**config.mk**
```make
export PLATFORM = ihp-sg13g2
export DESIGN_NAME = multicycle_ctrl
export DESIGN_NICKNAME = d
export VERILOG_FILES = /design/src/rtl/mips_pkg.sv /design/src/rtl/wait_timer.sv /design/src/rtl/multicycle_ctrl.sv
export SDC_FILE = /design/constraint.sdc
export NUM_CORES = 1
export LEC_CHECK = 0
export BUFFER_PORTS_ARGS = -buffer_cell sg13g2_buf_4
export CAP_MARGIN = 20
export CELL_PAD_IN_SITES_DETAIL_PLACEMENT = 2
export CELL_PAD_IN_SITES_GLOBAL_PLACEMENT = 2
export CORE_MARGIN = 22
export CORE_UTILIZATION = 33
export CTS_BUF_LIST = sg13g2_buf_4 sg13g2_buf_8
export CTS_CLUSTER_SIZE = 7
export DETAILED_ROUTE_END_ITERATION = 8
export PLACE_DENSITY_LB_ADDON = 0.1
export REMOVE_ABC_BUFFERS = 1
export SLEW_MARGIN = 40
export SYNTH_ARGS = -nofsm -noshare
export SYNTH_HDL_FRONTEND = slang
export SYNTH_SLANG_ARGS = --single-unit
```
**constraint.sdc**
```tcl
create_clock -name clk -period 2.3 [get_ports clk]
set_input_delay 0.115 -clock clk [delete_from_list [all_inputs] [get_ports clk]]
set_output_delay 0.115 -clock clk [all_outputs]
set_load 0.03 [all_outputs]
```
**src/rtl/mips_pkg.sv**
```systemverilog
// Shared encodings for the multicycle MIPS-style controller: state codes,
// opcodes, datapath select codes and small decode helpers.
package mips_pkg;

    typedef enum logic [3:0] {
        FETCH  = 4'd0,
        DECODE = 4'd1,
        MEMADR = 4'd2,
        MEMRD  = 4'd3,
        MEMWB  = 4'd4,
        MEMWR  = 4'd5,
        RTEX   = 4'd6,
        ALUWB  = 4'd7,
        ADDIEX = 4'd8,
        BRANCH = 4'd9,
        JUMP   = 4'd10
    } state_t;

    localparam logic [3:0] OP_RTYPE = 4'b0000;
    localparam logic [3:0] OP_ADDI  = 4'b0100;
    localparam logic [3:0] OP_LW    = 4'b1011;
    localparam logic [3:0] OP_SW    = 4'b1111;
    localparam logic [3:0] OP_BEQ   = 4'b1000;
    localparam logic [3:0] OP_J     = 4'b0010;

    localparam logic [1:0] ALUOP_ADD   = 2'b00;
    localparam logic [1:0] ALUOP_SUB   = 2'b01;
    localparam logic [1:0] ALUOP_FUNCT = 2'b10;

    localparam logic [1:0] ALUSRCB_REG    = 2'b00;
    localparam logic [1:0] ALUSRCB_FOUR   = 2'b01;
    localparam logic [1:0] ALUSRCB_IMM    = 2'b10;
    localparam logic [1:0] ALUSRCB_BRANCH = 2'b11;

    localparam logic [1:0] PCSRC_ALU    = 2'b00;
    localparam logic [1:0] PCSRC_TARGET = 2'b01;
    localparam logic [1:0] PCSRC_JUMP   = 2'b10;

    // FETCH doubles as the "unrecognised opcode" result.
    function automatic state_t decode_target(input logic [3:0] opcode);
        state_t target;
        case (opcode)
            OP_RTYPE:     target = RTEX;
            OP_ADDI:      target = ADDIEX;
            OP_LW, OP_SW: target = MEMADR;
            OP_BEQ:       target = BRANCH;
            OP_J:         target = JUMP;
            default:      target = FETCH;
        endcase
        return target;
    endfunction

    function automatic logic is_wait_state(input state_t s);
        return (s == FETCH) || (s == MEMRD) || (s == MEMWR);
    endfunction

endpackage

```
**src/rtl/wait_timer.sv**
```systemverilog
// Memory wait counter; expired flags that one more missed cycle reaches TIMEOUT.
module wait_timer #(
    parameter int unsigned TIMEOUT = 15
) (
    input  logic clk,
    input  logic reset_n,
    input  logic clr,
    input  logic inc,
    output logic expired
);

    localparam int unsigned CW = (TIMEOUT > 1) ? $clog2(TIMEOUT + 1) : 1;

    logic [CW-1:0] count;

    always_ff @(posedge clk or negedge reset_n) begin
        if (!reset_n) begin
            count <= '0;
        end else if (clr) begin
            count <= '0;
        end else if (inc) begin
            count <= count + CW'(1);
        end
    end

    assign expired = (count == CW'(TIMEOUT - 1));

endmodule

```
**src/rtl/multicycle_ctrl.sv**
```systemverilog
// Multicycle processor control FSM with memory-wait timeout and illegal-opcode detect.
module multicycle_ctrl
    import mips_pkg::*;
#(
    parameter int unsigned TIMEOUT = 15
) (
    input  logic       clk,
    input  logic       reset_n,
    input  logic [3:0] op,
    input  logic       zero,
    input  logic       mem_ready,
    output logic       memread,
    output logic       memwrite,
    output logic       iord,
    output logic       irwrite,
    output logic       pcwrite,
    output logic       regwrite,
    output logic       regdst,
    output logic       memtoreg,
    output logic       alusrca,
    output logic [1:0] alusrcb,
    output logic [1:0] aluop,
    output logic [1:0] pcsrc,
    output logic       illegal,
    output logic       bus_err,
    output logic [3:0] state
);

    state_t state_q;
    state_t next_state;
    logic   regdst_q;
    logic   ready;
    logic   wait_clr;
    logic   wait_inc;
    logic   wait_expired;

    // Outputs decode straight from state_q, so reset must also mask mem_ready.
    assign ready = mem_ready & reset_n;
    assign state = state_q;

    wait_timer #(
        .TIMEOUT(TIMEOUT)
    ) u_wait_timer (
        .clk    (clk),
        .reset_n(reset_n),
        .clr    (wait_clr),
        .inc    (wait_inc),
        .expired(wait_expired)
    );

    always_ff @(posedge clk or negedge reset_n) begin
        if (!reset_n) begin
            state_q  <= FETCH;
            regdst_q <= 1'b0;
        end else begin
            state_q <= next_state;
            if (state_q == RTEX) begin
                regdst_q <= 1'b1;
            end else if (state_q == ADDIEX) begin
                regdst_q <= 1'b0;
            end
        end
    end

    always_comb begin
        memread    = 1'b0;
        memwrite   = 1'b0;
        iord       = 1'b0;
        irwrite    = 1'b0;
        pcwrite    = 1'b0;
        regwrite   = 1'b0;
        regdst     = 1'b0;
        memtoreg   = 1'b0;
        alusrca    = 1'b0;
        alusrcb    = ALUSRCB_REG;
        aluop      = ALUOP_ADD;
        pcsrc      = PCSRC_ALU;
        illegal    = 1'b0;
        bus_err    = 1'b0;
        wait_inc   = 1'b0;
        next_state = state_q;

        case (state_q)
            FETCH: begin
                memread  = 1'b1;
                alusrcb  = ALUSRCB_FOUR;
                irwrite  = ready;
                pcwrite  = ready;
                wait_inc = ~ready;
                if (ready) begin
                    next_state = DECODE;
                end else if (wait_expired) begin
                    bus_err    = 1'b1;
                    next_state = FETCH;
                end
            end
            DECODE: begin
                alusrcb    = ALUSRCB_BRANCH;
                next_state = decode_target(op);
                illegal    = (next_state == FETCH);
            end
            MEMADR: begin
                alusrca    = 1'b1;
                alusrcb    = ALUSRCB_IMM;
                next_state = (op == OP_LW) ? MEMRD : MEMWR;
            end
            MEMRD: begin
                memread  = 1'b1;
                iord     = 1'b1;
                wait_inc = ~ready;
                if (ready) begin
                    next_state = MEMWB;
                end else if (wait_expired) begin
                    bus_err    = 1'b1;
                    next_state = FETCH;
                end
            end
            MEMWB: begin
                regwrite   = 1'b1;
                memtoreg   = 1'b1;
                next_state = FETCH;
            end
            MEMWR: begin
                memwrite = 1'b1;
                iord     = 1'b1;
                wait_inc = ~ready;
                if (ready || wait_expired) begin
                    bus_err    = ~ready;
                    next_state = FETCH;
                end
            end
            RTEX: begin
                alusrca    = 1'b1;
                alusrcb    = ALUSRCB_REG;
                aluop      = ALUOP_FUNCT;
                next_state = ALUWB;
            end
            ADDIEX: begin
                alusrca    = 1'b1;
                alusrcb    = ALUSRCB_IMM;
                next_state = ALUWB;
            end
            ALUWB: begin
                regwrite   = 1'b1;
                regdst     = regdst_q;
                next_state = FETCH;
            end
            BRANCH: begin
                alusrca    = 1'b1;
                aluop      = ALUOP_SUB;
                pcsrc      = PCSRC_TARGET;
                pcwrite    = zero;
                next_state = FETCH;
            end
            JUMP: begin
                pcsrc      = PCSRC_JUMP;
                pcwrite    = 1'b1;
                next_state = FETCH;
            end
            default: begin
                next_state = FETCH;
            end
        endcase

        // A timeout re-enters FETCH from FETCH, which still counts as a fresh entry.
        wait_clr = is_wait_state(next_state) && ((next_state != state_q) || bus_err);
    end

endmodule
```
== Yosys cells after proc, flatten, opt, wreduce, memory -nomap -nowiden ==
Index checks and enable logic that the tools add are counted.

* Register bits: 9
* Input port bits: 8
* Word-level logic and storage cells: 74

* Add/subtract/negate cells: 1
* Equal/unequal tests: 19
* Multiplexer cells: 30
* Bitwise logic cells: 2
* Reductions and logical operators: 19

{| class="wikitable"
|+ Operators with widths
! kind !! count
|-
| 4-bit == test (second input constant) || 7
|-
| 4-bit two-way mux || 7
|-
| 4-bit by 3-bit == test with 1-bit output (second input constant) || 6
|-
| 4-bit case mux with 6 select lines || 1
|-
| 4-bit case mux with 5 select lines || 1
|-
| 4-bit by 2-bit == test with 1-bit output (second input constant) || 4
|-
| 4-bit zero test || 4
|-
| 1-bit two-way mux || 15
|-
| 2-bit OR reduction || 6
|-
| 2-bit case mux with 2 select lines || 2
|-
| 2-bit case mux with 3 select lines || 1
|-
| 4-bit by 1-bit adder with 4-bit output (second input constant) || 1
|-
| 4-bit by 1-bit == test with 1-bit output (second input constant) || 1
|-
| 1-bit logical OR || 4
|-
| 4-bit inequality test || 1
|-
| 2-bit nonzero test || 2
|-
| 4-bit OR reduction || 1
|-
| 3-bit two-way mux || 1
|-
| 1-bit case mux with 3 select lines || 1
|-
| 3-bit OR reduction || 1
|-
| 1-bit case mux with 2 select lines || 1
|-
| 1-bit bitwise AND || 1
|-
| 1-bit logical AND || 1
|-
| 1-bit inverter || 1
|}

== Longest topological paths before layout ==
Gate-level depths: netlist of run 1.

* Word-level depth: 10
* Mapped depth: 8
* Mapped depth without buffers: 7

== By module ==
From an unflattened synthesis of run 1, not the netlist that was laid out.

* Cells, all modules: 111
* Area total of the unflattened synthesis: 1453.3 um2

{| class="wikitable"
|+ By module, submodules not included
! module !! instances !! cells an instance !! area each (um2)
|-
| multicycle_ctrl || 1 || 94 || 1123.1
|-
| wait_timer || 1 || 17 || 330.2
|}

== Worst setup path before layout of run 1 ==
OpenSTA, ideal clock, no wires.

* Path kind: flip-flop to flip-flop
* Start: register state_q[2] (netlist: state[2])
* End: register u_wait_timer.count[0]
* Setup time: 0.128 ns
* Data arrival time: 1.245 ns
* Path slack: 0.927 ns
* Stages on the path, launching flop included: 8
* Cell sequence: dfrbpq_1 -> nand2b_1 -> nor2_1 -> a221oi_1 -> nand3_1 -> o21ai_1 -> nor2_1 -> a21oi_1

* Word-level cells in the longest chain between the ends: 8

{| class="wikitable"
|+ Ends and longest elaborated chain
! what !! RTL line !! text
|-
| start: declaration || multicycle_ctrl.sv:29 || <nowiki>state_t state_q;</nowiki>
|-
| start signal: assignment || multicycle_ctrl.sv:56 || <nowiki>state_q <= next_state;</nowiki>
|-
| 4-bit by 3-bit == test with 1-bit output, or another cell as far along || multicycle_ctrl.sv:83 || <nowiki>case (state_q)</nowiki>
|-
| 2-bit OR reduction (no line), or another cell as far along || -- ||
|-
| 4-bit case mux with 6 select lines || multicycle_ctrl.sv:83 ||
|-
| 4-bit by 2-bit == test with 1-bit output or 4-bit zero test (tied branches) || mips_pkg.sv:54 || <nowiki>return (s == FETCH) || (s == MEMRD) || (s == MEMWR);</nowiki>
|-
| 1-bit logical OR (2 in a row) || mips_pkg.sv:54 ||
|-
| 1-bit logical AND || multicycle_ctrl.sv:166 || <nowiki>wait_clr = is_wait_state(next_state) && ((next_state != state_q) || bus_err);</nowiki>
|-
| 4-bit two-way mux or 2-bit nonzero test (tied branches) || -- ||
|-
| end signal: assignment || wait_timer.sv:22 || <nowiki>count <= count + CW'(1);</nowiki>
|-
| end: declaration || wait_timer.sv:14 || <nowiki>logic [CW-1:0] count;</nowiki>
|}

Parallel ways exist; a longest one is shown, timed or not.
A chain may end at the register's enable or synchronous reset.

== Final worst setup path of run 1 ==
* Start: register state_q[2] (netlist: state[2])
* End: register u_wait_timer.count[1]

Same word-level chain as after synthesis.

==> flow_metrics.py, run 1 <==
metrics = {
    "status": {
        "outcome": "finished clean",
    },
    "timing": {
        "finClkSkew_ns": 0.00292,
        "finalSetupViolations": 0,
        "tightest_slew_ns": 0.298,
        "tns_ns": 0,
        "hold_violations": 0,
        "grt_setup_unrepaired": "false",
        "drv_fanout": 0,
        "finalHoldWorstSlack_ns": 0.145,
        "fmax_ghz": 0.612,
        "fin_crit_ns": 1.63,
        "drv_slew": 0,
        "finalCritPeriodShare_pct": 71.0,
        "relSlewSlack_pct": 88.1,
    },
    "power": {
        "vdd_drop_max_mv": 3.35,
        "powerDensity_mw_per_mm2": 497,
        "p_leak_nw": 148,
    },
    "synthesis": {
        "synth_area_mm2": 0.00143,
        "ys_types": 27,
        "avgSynthCellArea_um2": 12.2,
        "ys_seq_area_share_pct": 30.9,
        "yosys.area_share.simple_pct": 38.5,
        "syn_inst": 117,
        "synth_warnings": 1,
        "synth_mux_area_share_pct": 1.27,
        "synth_comb_area_leader": "simple AND/OR/NAND/NOR gates",
        "synth_xor_area_share_pct": 3.05,
        "synth_seq_cells": 9,
        "synth_compound_area_share_pct": 20.6,
    },
    "floorplanning": {
        "core_mm2": 0.00419,
        "fp.dieArea_mm2": 0.0121,
        "start_util_pct": 34.0,
        "die_h_um": 110,
        "top_level_ports": 29,
        "fp.dieW_um": 110,
        "num_tap_cells": 0,
        "rows": 17,
    },
    "route": {
        "vias_per_cell": 6.02,
        "totalWireLength_mm": 3.98,
        "ant_nets": 0,
        "via_count": 897,
        "wl_per_cell_um": 26.7,
        "drc_errors": 0,
        "first_pass_iters": 4,
        "first_iter_violations": 28,
    },
    "global_routing": {
        "antenna_found_initial": 0,
        "grt_usage_pct": 4.73,
        "overflow": 0,
        "grt_pass1_vias": 987,
        "grt_max_degree": 9,
        "grt_pass1_wl_mm": 6.54,
    },
    "setup_path": {
        "critPathCaptureType": "flip-flop",
        "required_ns": 2.34,
        "cp_max_fo": 8,
        "startpoint": "state[2]",
        "critPathArrivalTime_ns": 1.67,
        "rr_startpoint": "state[2]",
        "crit_path_frequent_cell": "o21ai_1",
        "slowest_delay_ns": 0.29,
        "cp-start-kind": "flip-flop",
        "cp_slowest_cell": "a221oi_1",
        "cp_cell_sequence": "or2_1, buf_1, nor2_1, a221oi_1, xnor2_1, o21ai_1, o21ai_1, o21ai_1",
        "critPathKind": "reg2reg",
    },
    "layout": {
        "antennaDiodeCount": 0,
        "fin_util_pct": 44.7,
        "fin_area_mm2": 0.00187,
        "nets": 158,
        "syn_to_final_growth_pct": 31.3,
        "fillers": 312,
        "layout-drive-gt1-share_pct": 22.1,
    },
    "cts": {
        "cts_num_sinks": 9,
        "cts_tree": "done",
        "root_buffer": "buf_4",
        "clk_pin_slew_ns": 0.04,
        "clk_path_buf_depth": 2,
        "htreeDepth": 1,
        "postCtsSetupBuffers": 0,
        "clk_latency_ns": 0.16,
        "numCtsBuffers": 3,
        "post_cts_resized": 0,
        "holdBufCountCts": 0,
    },
    "placed_design": {
        "portBuffers": 28,
        "hpwl_mm": 3.48,
        "placed_area_mm2": 0.00183,
        "place_congestion": 0.529,
    },
    "worst_hold_path": {
        "hold_path.class": "in2async",
    },
    "flow_run": {
        "cap_violations": 0,
    },
}
## worst paths after layout
check	endpoint	depth (start not counted)	slack (ns)
hold / removal	regdst_q	1	0.15
hold reg to reg	regdst_q	2	0.33
setup reg to reg	u_wait_timer.count[1]	8	0.67
max in group asynchronous	state[1]	2	1.88
setup / recovery	u_wait_timer.count[1]	8	0.67
min in group clk	state[3]	3	0.19
## metal layers
layer / vias up / routed length (um) / global-route usage, %
Metal1: 473 / - / -
Metal2: 420 / 2260 / 12.6
Metal3: 4 / 1710 / 7.05
Metal4: 0 / 9 / 0
Metal5: - / 0 / 0
## area by class of cell
class / count / area, um^2 / share of cell area [%]
clock buffers: 3 / 43.5 / 2.32
clock inverters: 1 / 5.44 / 0.290
inverters: 8 / 43.5 / 2.32
multi-input cells: 96 / 905 / 48.3
flip-flops and latches: 9 / 441 / 23.5
repair buffers: 32 / 435 / 23.2
## logic make-up after synthesis
family          count (synthesis)
mux                             1
buf+inv                        12
compound gates                 29
flops                           9
xor+xnor                        3
simple gates                   63
## registers in the layout, summed over array words and instances, names as in the netlist
| name | flops |
|---|---|
| state | 4 |
| u_wait_timer.count | 4 |
| regdst_q | 1 |
## metrics by stage
stage               std cells  power (mW)  worst slack (ns)
finish                    149       0.931             0.666
detailed placement        145       0.857             0.683
CTS                       149       0.944             0.663
floorplan                 113       0.649             0.858
global placement          145       0.842             0.718
global route              149       0.998             0.486
## synthesized netlist by cell type (all sizes together)
cell	count	area (um^2)
a21o	1	12.7
a21oi	9	81.6
a221oi	4	58.1
a22oi	3	32.5
and2	6	54.4
and3	2	25.4
buf	4	38.1
dfrbpq	9	441
inv	8	43.5
mux2	1	18.1
nand2	10	72.6
nand2b	9	87.1
nand3	3	27.2
nand3b	1	12.7
nor2	18	131
nor2b	2	18.1
nor3	6	61.7
nor4	1	10.9
o21ai	12	109
or2	4	36.3
or3	1	12.7
xnor2	1	14.5
xor2	2	29.0
## critical path, delay by kind of cell (launching register included)
family	cells	cell delay, ns
AOI/OAI and AO/OA	4	0.66
DFF	1	0.27
and+or+nand+nor	2	0.26
buffers and inverters	1	0.17
xor gates and xnor gates	1	0.14
## cell usage in the layout, fill, tap and decap left out, types with 3 or more instances in the layout
cell type,count
a221oi_1,4
nand3_1,3
or2_1,4
buf_4,31
o21ai_1,12
dfrbpq_1,9
nor3_1,5
inv_1,9
nor2_1,18
buf_1,4
nand2b_1,8
nand2_1,10
a22oi_1,3
a21oi_1,9
and2_1,6
## power by group
| part | internal [mW] | switching, mW | total, mW |
|---|---|---|---|
| Sequential | 0.296 | 0.0477 | 0.344 |
| Combinational | 0.208 | 0.297 | 0.504 |
| Clock | 0.0490 | 0.0334 | 0.0826 |
| Total | 0.553 | 0.378 | 0.931 |
(Power assumes the default switching activity.)
==> run 2: changes to the inputs <==
Settings changed: CORE_UTILIZATION 33 to 28.
Clock period 2.3 ns to 1.4 ns, I/O delays scaled along.
==> run 2 against run 1 <==
Via count is 11% higher. Maximum frequency up 22%. Final area up 10%. Routed wire length grew 15%. Non-clock buffer count grew 24. Sequential power up 57%. Die area up 11%. First-iteration DRC count is 7.1% lower.
==> flow_metrics.py, run 2 (synthesis gave the netlist of run 1 again) <==
metrics = {
    "status": {
        "outcome": "finished clean",
    },
    "floorplanning": {
        "fp.dieArea_mm2": 0.0133,
        "num_tap_cells": 0,
        "core_mm2": 0.00483,
        "start_util_pct": 29.5,
        "top_level_ports": 29,
        "fp.dieW_um": 115,
        "rows": 18,
        "die_h_um": 115,
    },
    "route": {
        "drc_errors": 0,
        "vias_per_cell": 5.75,
        "first_pass_iters": 4,
        "via_count": 995,
        "first_iter_violations": 26,
        "wl_per_cell_um": 26.5,
        "ant_nets": 0,
        "totalWireLength_mm": 4.59,
    },
    "layout": {
        "syn_to_final_growth_pct": 44.9,
        "fin_area_mm2": 0.00207,
        "final_cell_mix": "31 x buf_4, 22 x buf_1, 18 x nor2_1, 12 x o21ai_1, 10 x nand2_1",
        "antennaDiodeCount": 0,
        "fin_util_pct": 42.8,
        "final_common_cell": "buf_4",
        "final_cells": 173,
        "fillers": 359,
        "layout-drive-gt1-share_pct": 24.9,
        "nets": 182,
    },
    "cts": {
        "cts_num_sinks": 9,
        "clk_latency_ns": 0.17,
        "root_buffer": "buf_4",
        "numCtsBuffers": 3,
        "clk_pin_slew_ns": 0.04,
        "cts_tree": "done",
        "htreeDepth": 1,
        "holdBufCountCts": 0,
        "clk_path_buf_depth": 2,
    },
    "global_routing": {
        "grt_max_degree": 9,
        "grt_usage_pct": 4.71,
        "use_metal2_pct": 11.8,
        "metal4_usage_pct": 0,
        "grt_pass1_wl_mm": 7.16,
        "overflow": 0,
        "grt_use_metal3_pct": 7.55,
        "grt_pass1_vias": 1102,
        "antenna_found_initial": 0,
        "grt-busiest-layer": "Metal2",
    },
    "timing": {
        "drv_fanout": 0,
        "hold_violations": 0,
        "relSlewSlack_pct": 89.9,
        "drv_slew": 0,
        "fmax_ghz": 0.746,
        "finClkSkew_ns": 0.00612,
        "fin_crit_ns": 1.34,
        "layout_setup_ws_ns": 0.0586,
        "finalCritPeriodShare_pct": 95.8,
        "grt_setup_unrepaired": "true",
        "tightest_slew_ns": 0.254,
        "finalSetupViolations": 0,
    },
    "power": {
        "switching_share_pct": 40.6,
        "power_frac_comb_pct": 58.8,
        "p_leak_nw": 178,
        "powerDensity_mw_per_mm2": 806,
        "intPower_uw": 989,
        "vdd_drop_max_mv": 7.30,
        "p_seq_share_pct": 32.4,
        "p_clk_share_pct": 8.8,
        "fin_total_pwr_mw": 1.67,
        "p_sw_uw": 677,
    },
    "setup_path": {
        "cp_max_fo": 4,
        "cp-start-kind": "flip-flop",
        "critPathArrivalTime_ns": 1.38,
        "required_ns": 1.44,
        "critPathCaptureType": "flip-flop",
        "critPathKind": "reg2reg",
    },
    "worst_hold_path": {
        "hold_path.class": "in2async",
    },
    "placed_design": {
        "place_congestion": 0.515,
        "portBuffers": 28,
        "placed_area_mm2": 0.00192,
        "hpwl_mm": 3.74,
        "place_ws_ns": -0.00412,
        "place_inst": 158,
    },
    "flow_run": {
        "cap_violations": 0,
    },
}
[run 2: power by group through the flow]
stage	logic [mW]	registers [mW]	clock network, mW
floorplan	0.475	0.590	0
global placement	0.889	0.535	0
detailed placement	0.911	0.539	0
CTS	0.947	0.535	0.149
global route	1.07	0.546	0.159
finish	0.980	0.540	0.147
[run 2: final timing paths]
check / startpoint / endpoint / slack [ns] / cells after the start
setup / recovery: u_wait_timer.count[3] / u_wait_timer.count[1] / 0.06 / 7
hold / removal: reset_n / state[1] / 0.08 / 1
setup reg to reg: u_wait_timer.count[3] / u_wait_timer.count[1] / 0.06 / 7
hold reg to reg: regdst_q / regdst_q / 0.34 / 2
max in group asynchronous: reset_n / u_wait_timer.count[2] / 1.02 / 2
min in group clk: op[0] / state[3] / 0.20 / 4
[run 2: cell type report]
type	instances	area, um^2	area share [%]
Multi-Input combinational cell	96	909	43.9
Timing Repair Buffer	56	621	30.0
Sequential cell	9	446	21.6
Clock buffer	3	43.5	2.11
Inverter	8	43.5	2.11
Clock inverter	1	5.44	0.263
[run 2: repair_timing]
item,CTS,global route
cloned,0,0
setup buffers,3,8
gates resized for setup,0,7
pin swaps,1,6
endpoints found under the setup margin,4,4
[run 2: stage by stage]
step / hold WS, ns / TNS (ns)
3_5_place_dp: 0.258 / -0.00412
3_3_place_gp: 0.254 / 0
5_1_grt: 0.0744 / -0.0393
6_report: 0.0797 / 0
4_1_cts: 0.0763 / 0
2_1_floorplan: 0.167 / -0.164
[run 2: routing by layer]
| metal | routed length (um) | vias to the layer above |
|---|---|---|
| Metal4 | 23 | 0 |
| Metal2 | 2610 | 468 |
| Metal5 | 0 | - |
| Metal1 | - | 517 |
| Metal3 | 1960 | 10 |
[run 2: worst max-delay path, stage by stage, from the launching register on]
cell and delay [ns]:
dfrbpq_2 0.19, nor2b_2 0.12, a22oi_1 0.09, buf_1 0.08
a221oi_1 0.25, a22oi_1 0.12, o21ai_1 0.24, o21ai_1 0.11
==> run 3: changes to the inputs <==
Settings changed: MAX_ROUTING_LAYER set to Metal4.
Clock period 1.4 ns to 1.21 ns, I/O delays scaled along.
==> run 3 against run 2 <==
The flow now finishes with violations (negative setup slack). Sequential cell count did not move. Non-clock buffer count grew 30. Routed wire length up 24%. Clock power grew 21%. Final area grew 13%. Worst hold slack improved by 0.0095 ns. Die area unchanged. Sequential power is 15% higher. Power up 30%. Cell count increased by 17%. Critical endpoint is now u_wait_timer.count[0].
==> flow_metrics.py, run 3 (synthesis gave the netlist of run 1 again) <==
metrics = {
    "setup_path": {
        "critPathKind": "reg2reg",
        "startpoint": "state[3]",
        "cp_cell_sequence": "or2_2, nor3_2, buf_2, a221oi_1, nand3_1, o21ai_1, buf_2, nor2_1, a21oi_2",
        "cp_slowest_cell": "dfrbpq_2",
        "rr_startpoint": "state[3]",
        "crit_path_frequent_cell": "buf_2",
        "slowest_delay_ns": 0.20,
        "critPathCaptureType": "flip-flop",
        "path_buf_inv": 2,
        "required_ns": 1.26,
        "critPathTopFamily": "simple AND/OR/NAND/NOR gates",
        "critPathArrivalTime_ns": 1.38,
        "cp-start-kind": "flip-flop",
        "cp_max_fo": 6,
    },
    "route": {
        "ant_nets": 0,
        "first_pass_iters": 4,
        "vias_per_cell": 5.78,
        "first_iter_violations": 76,
        "totalWireLength_mm": 5.71,
        "wl_per_cell_um": 28.1,
        "drc_errors": 0,
        "via_count": 1174,
    },
    "global_routing": {
        "antenna_found_initial": 0,
        "overflow": 0,
        "grt_max_degree": 9,
        "grt_pass1_vias": 1232,
        "grt_pass1_wl_mm": 8.42,
        "grt_usage_pct": 7.80,
    },
    "power": {
        "fin_total_pwr_mw": 2.17,
        "power_frac_comb_pct": 63.2,
        "p_sw_uw": 916,
        "intPower_mw": 1.25,
        "vdd_drop_max_mv": 7.41,
        "p_leak_nw": 165,
        "switching_share_pct": 42.2,
        "p_clk_share_pct": 8.2,
        "p_seq_share_pct": 28.6,
        "powerDensity_mw_per_mm2": 929,
    },
    "layout": {
        "nets": 212,
        "final_cell_mix": "51 x buf_1, 31 x buf_4, 16 x nor2_1, 12 x o21ai_1, 10 x nand2_1",
        "final_common_cell": "buf_1",
        "antennaDiodeCount": 0,
        "syn_to_final_growth_pct": 63.5,
        "final_cells": 203,
        "layout-drive-gt1-share_pct": 26.1,
    },
    "cts": {
        "cts_tree": "done",
        "htreeDepth": 1,
        "clk_path_buf_depth": 2,
        "clk_latency_ns": 0.17,
        "cts_num_sinks": 9,
        "numCtsBuffers": 3,
        "clk_pin_slew_ns": 0.04,
        "root_buffer": "buf_4",
    },
    "timing": {
        "finClkSkew_ns": 0.00353,
        "finalSetupViolations": 4,
        "fin_crit_ns": 1.33,
        "finalCritPeriodShare_pct": 110,
        "relSlewSlack_pct": 92.5,
        "tns_ns": -0.428,
        "fmax_ghz": 0.754,
        "drv_slew": 0,
        "grt_setup_unrepaired": "true",
        "tightest_slew_ns": 0.187,
        "hold_violations": 0,
        "drv_fanout": 0,
        "layout_setup_ws_ns": -0.116,
    },
    "status": {
        "violations": "negative setup slack",
        "outcome": "complete, but fails checks",
    },
    "floorplanning": {
        "rows": 18,
        "num_tap_cells": 0,
        "fp.dieArea_mm2": 0.0133,
        "core_mm2": 0.00483,
        "die_h_um": 115,
        "top_level_ports": 29,
        "fp.dieW_um": 115,
        "start_util_pct": 29.5,
    },
    "placed_design": {
        "portBuffers": 28,
        "place_congestion": 0.639,
        "place_inst": 181,
        "hpwl_mm": 3.97,
    },
    "worst_hold_path": {
        "hold_path.class": "in2async",
    },
    "flow_run": {
        "cap_violations": 0,
    },
}
[run 3: cell types whose count changed in the layout (fill, tap and decap cells not counted), sizes merged]
cell  delta
buf     +30
[run 3: path summary, 6_finish.rpt]
kind                                          to  slack [ns]  cells after the start
setup / recovery           u_wait_timer.count[0]       -0.12                      9
hold / removal                          state[1]        0.09                      1
setup reg to reg           u_wait_timer.count[0]       -0.12                      9
hold reg to reg                         regdst_q        0.34                      2
max in group asynchronous  u_wait_timer.count[0]        0.91                      2
min in group clk                        state[3]        0.22                      4
[run 3: routing by layer]
layer | share of wire [%] | track usage, % | routed length [um] | vias up
Metal5 | 0 | - | 0 | -
Metal3 | 40 | 7.95 | 2300 | 30
Metal4 | 2.1 | 0 | 117 | 0
Metal1 | - | - | - | 578
Metal2 | 58 | 15.4 | 3290 | 566
[run 3: what timing repair did]
action,CTS,global route
resized for setup,5,9
endpoints found under the hold margin,0,0
pin swaps,7,10
setup buffers,13,8
setup endpoints to repair,5,7
hold buffers,0,0
[run 3: cell type report]
type,count,area (um^2)
clock inverters,1,5.44
flip-flops and latches,9,448
inverters,8,43.5
repair buffers,86,840
fillers,349,2500
clock buffers,3,43.5
multi-input cells,96,954
[run 3: per-stage QoR]
step                worst slack [ns]  hold WS [ns]  utilization (%)  area, um^2
floorplan                     -0.232         0.158                -        1390
global placement             -0.0646         0.269             43.3        2090
detailed placement            -0.145         0.267             43.3        2090
CTS                          -0.0350        0.0891             46.5        2250
global route                  -0.255        0.0841             48.3        2340
finish                        -0.116        0.0892             48.3        2340
[run 3: power groups by stage]
stage	registers [mW]	clock network, mW	logic, mW
finish	0.621	0.178	1.37
global route	0.630	0.195	1.49
CTS	0.618	0.167	1.25
detailed placement	0.618	0	1.14
global placement	0.611	0	1.11
floorplan	0.683	0	0.550
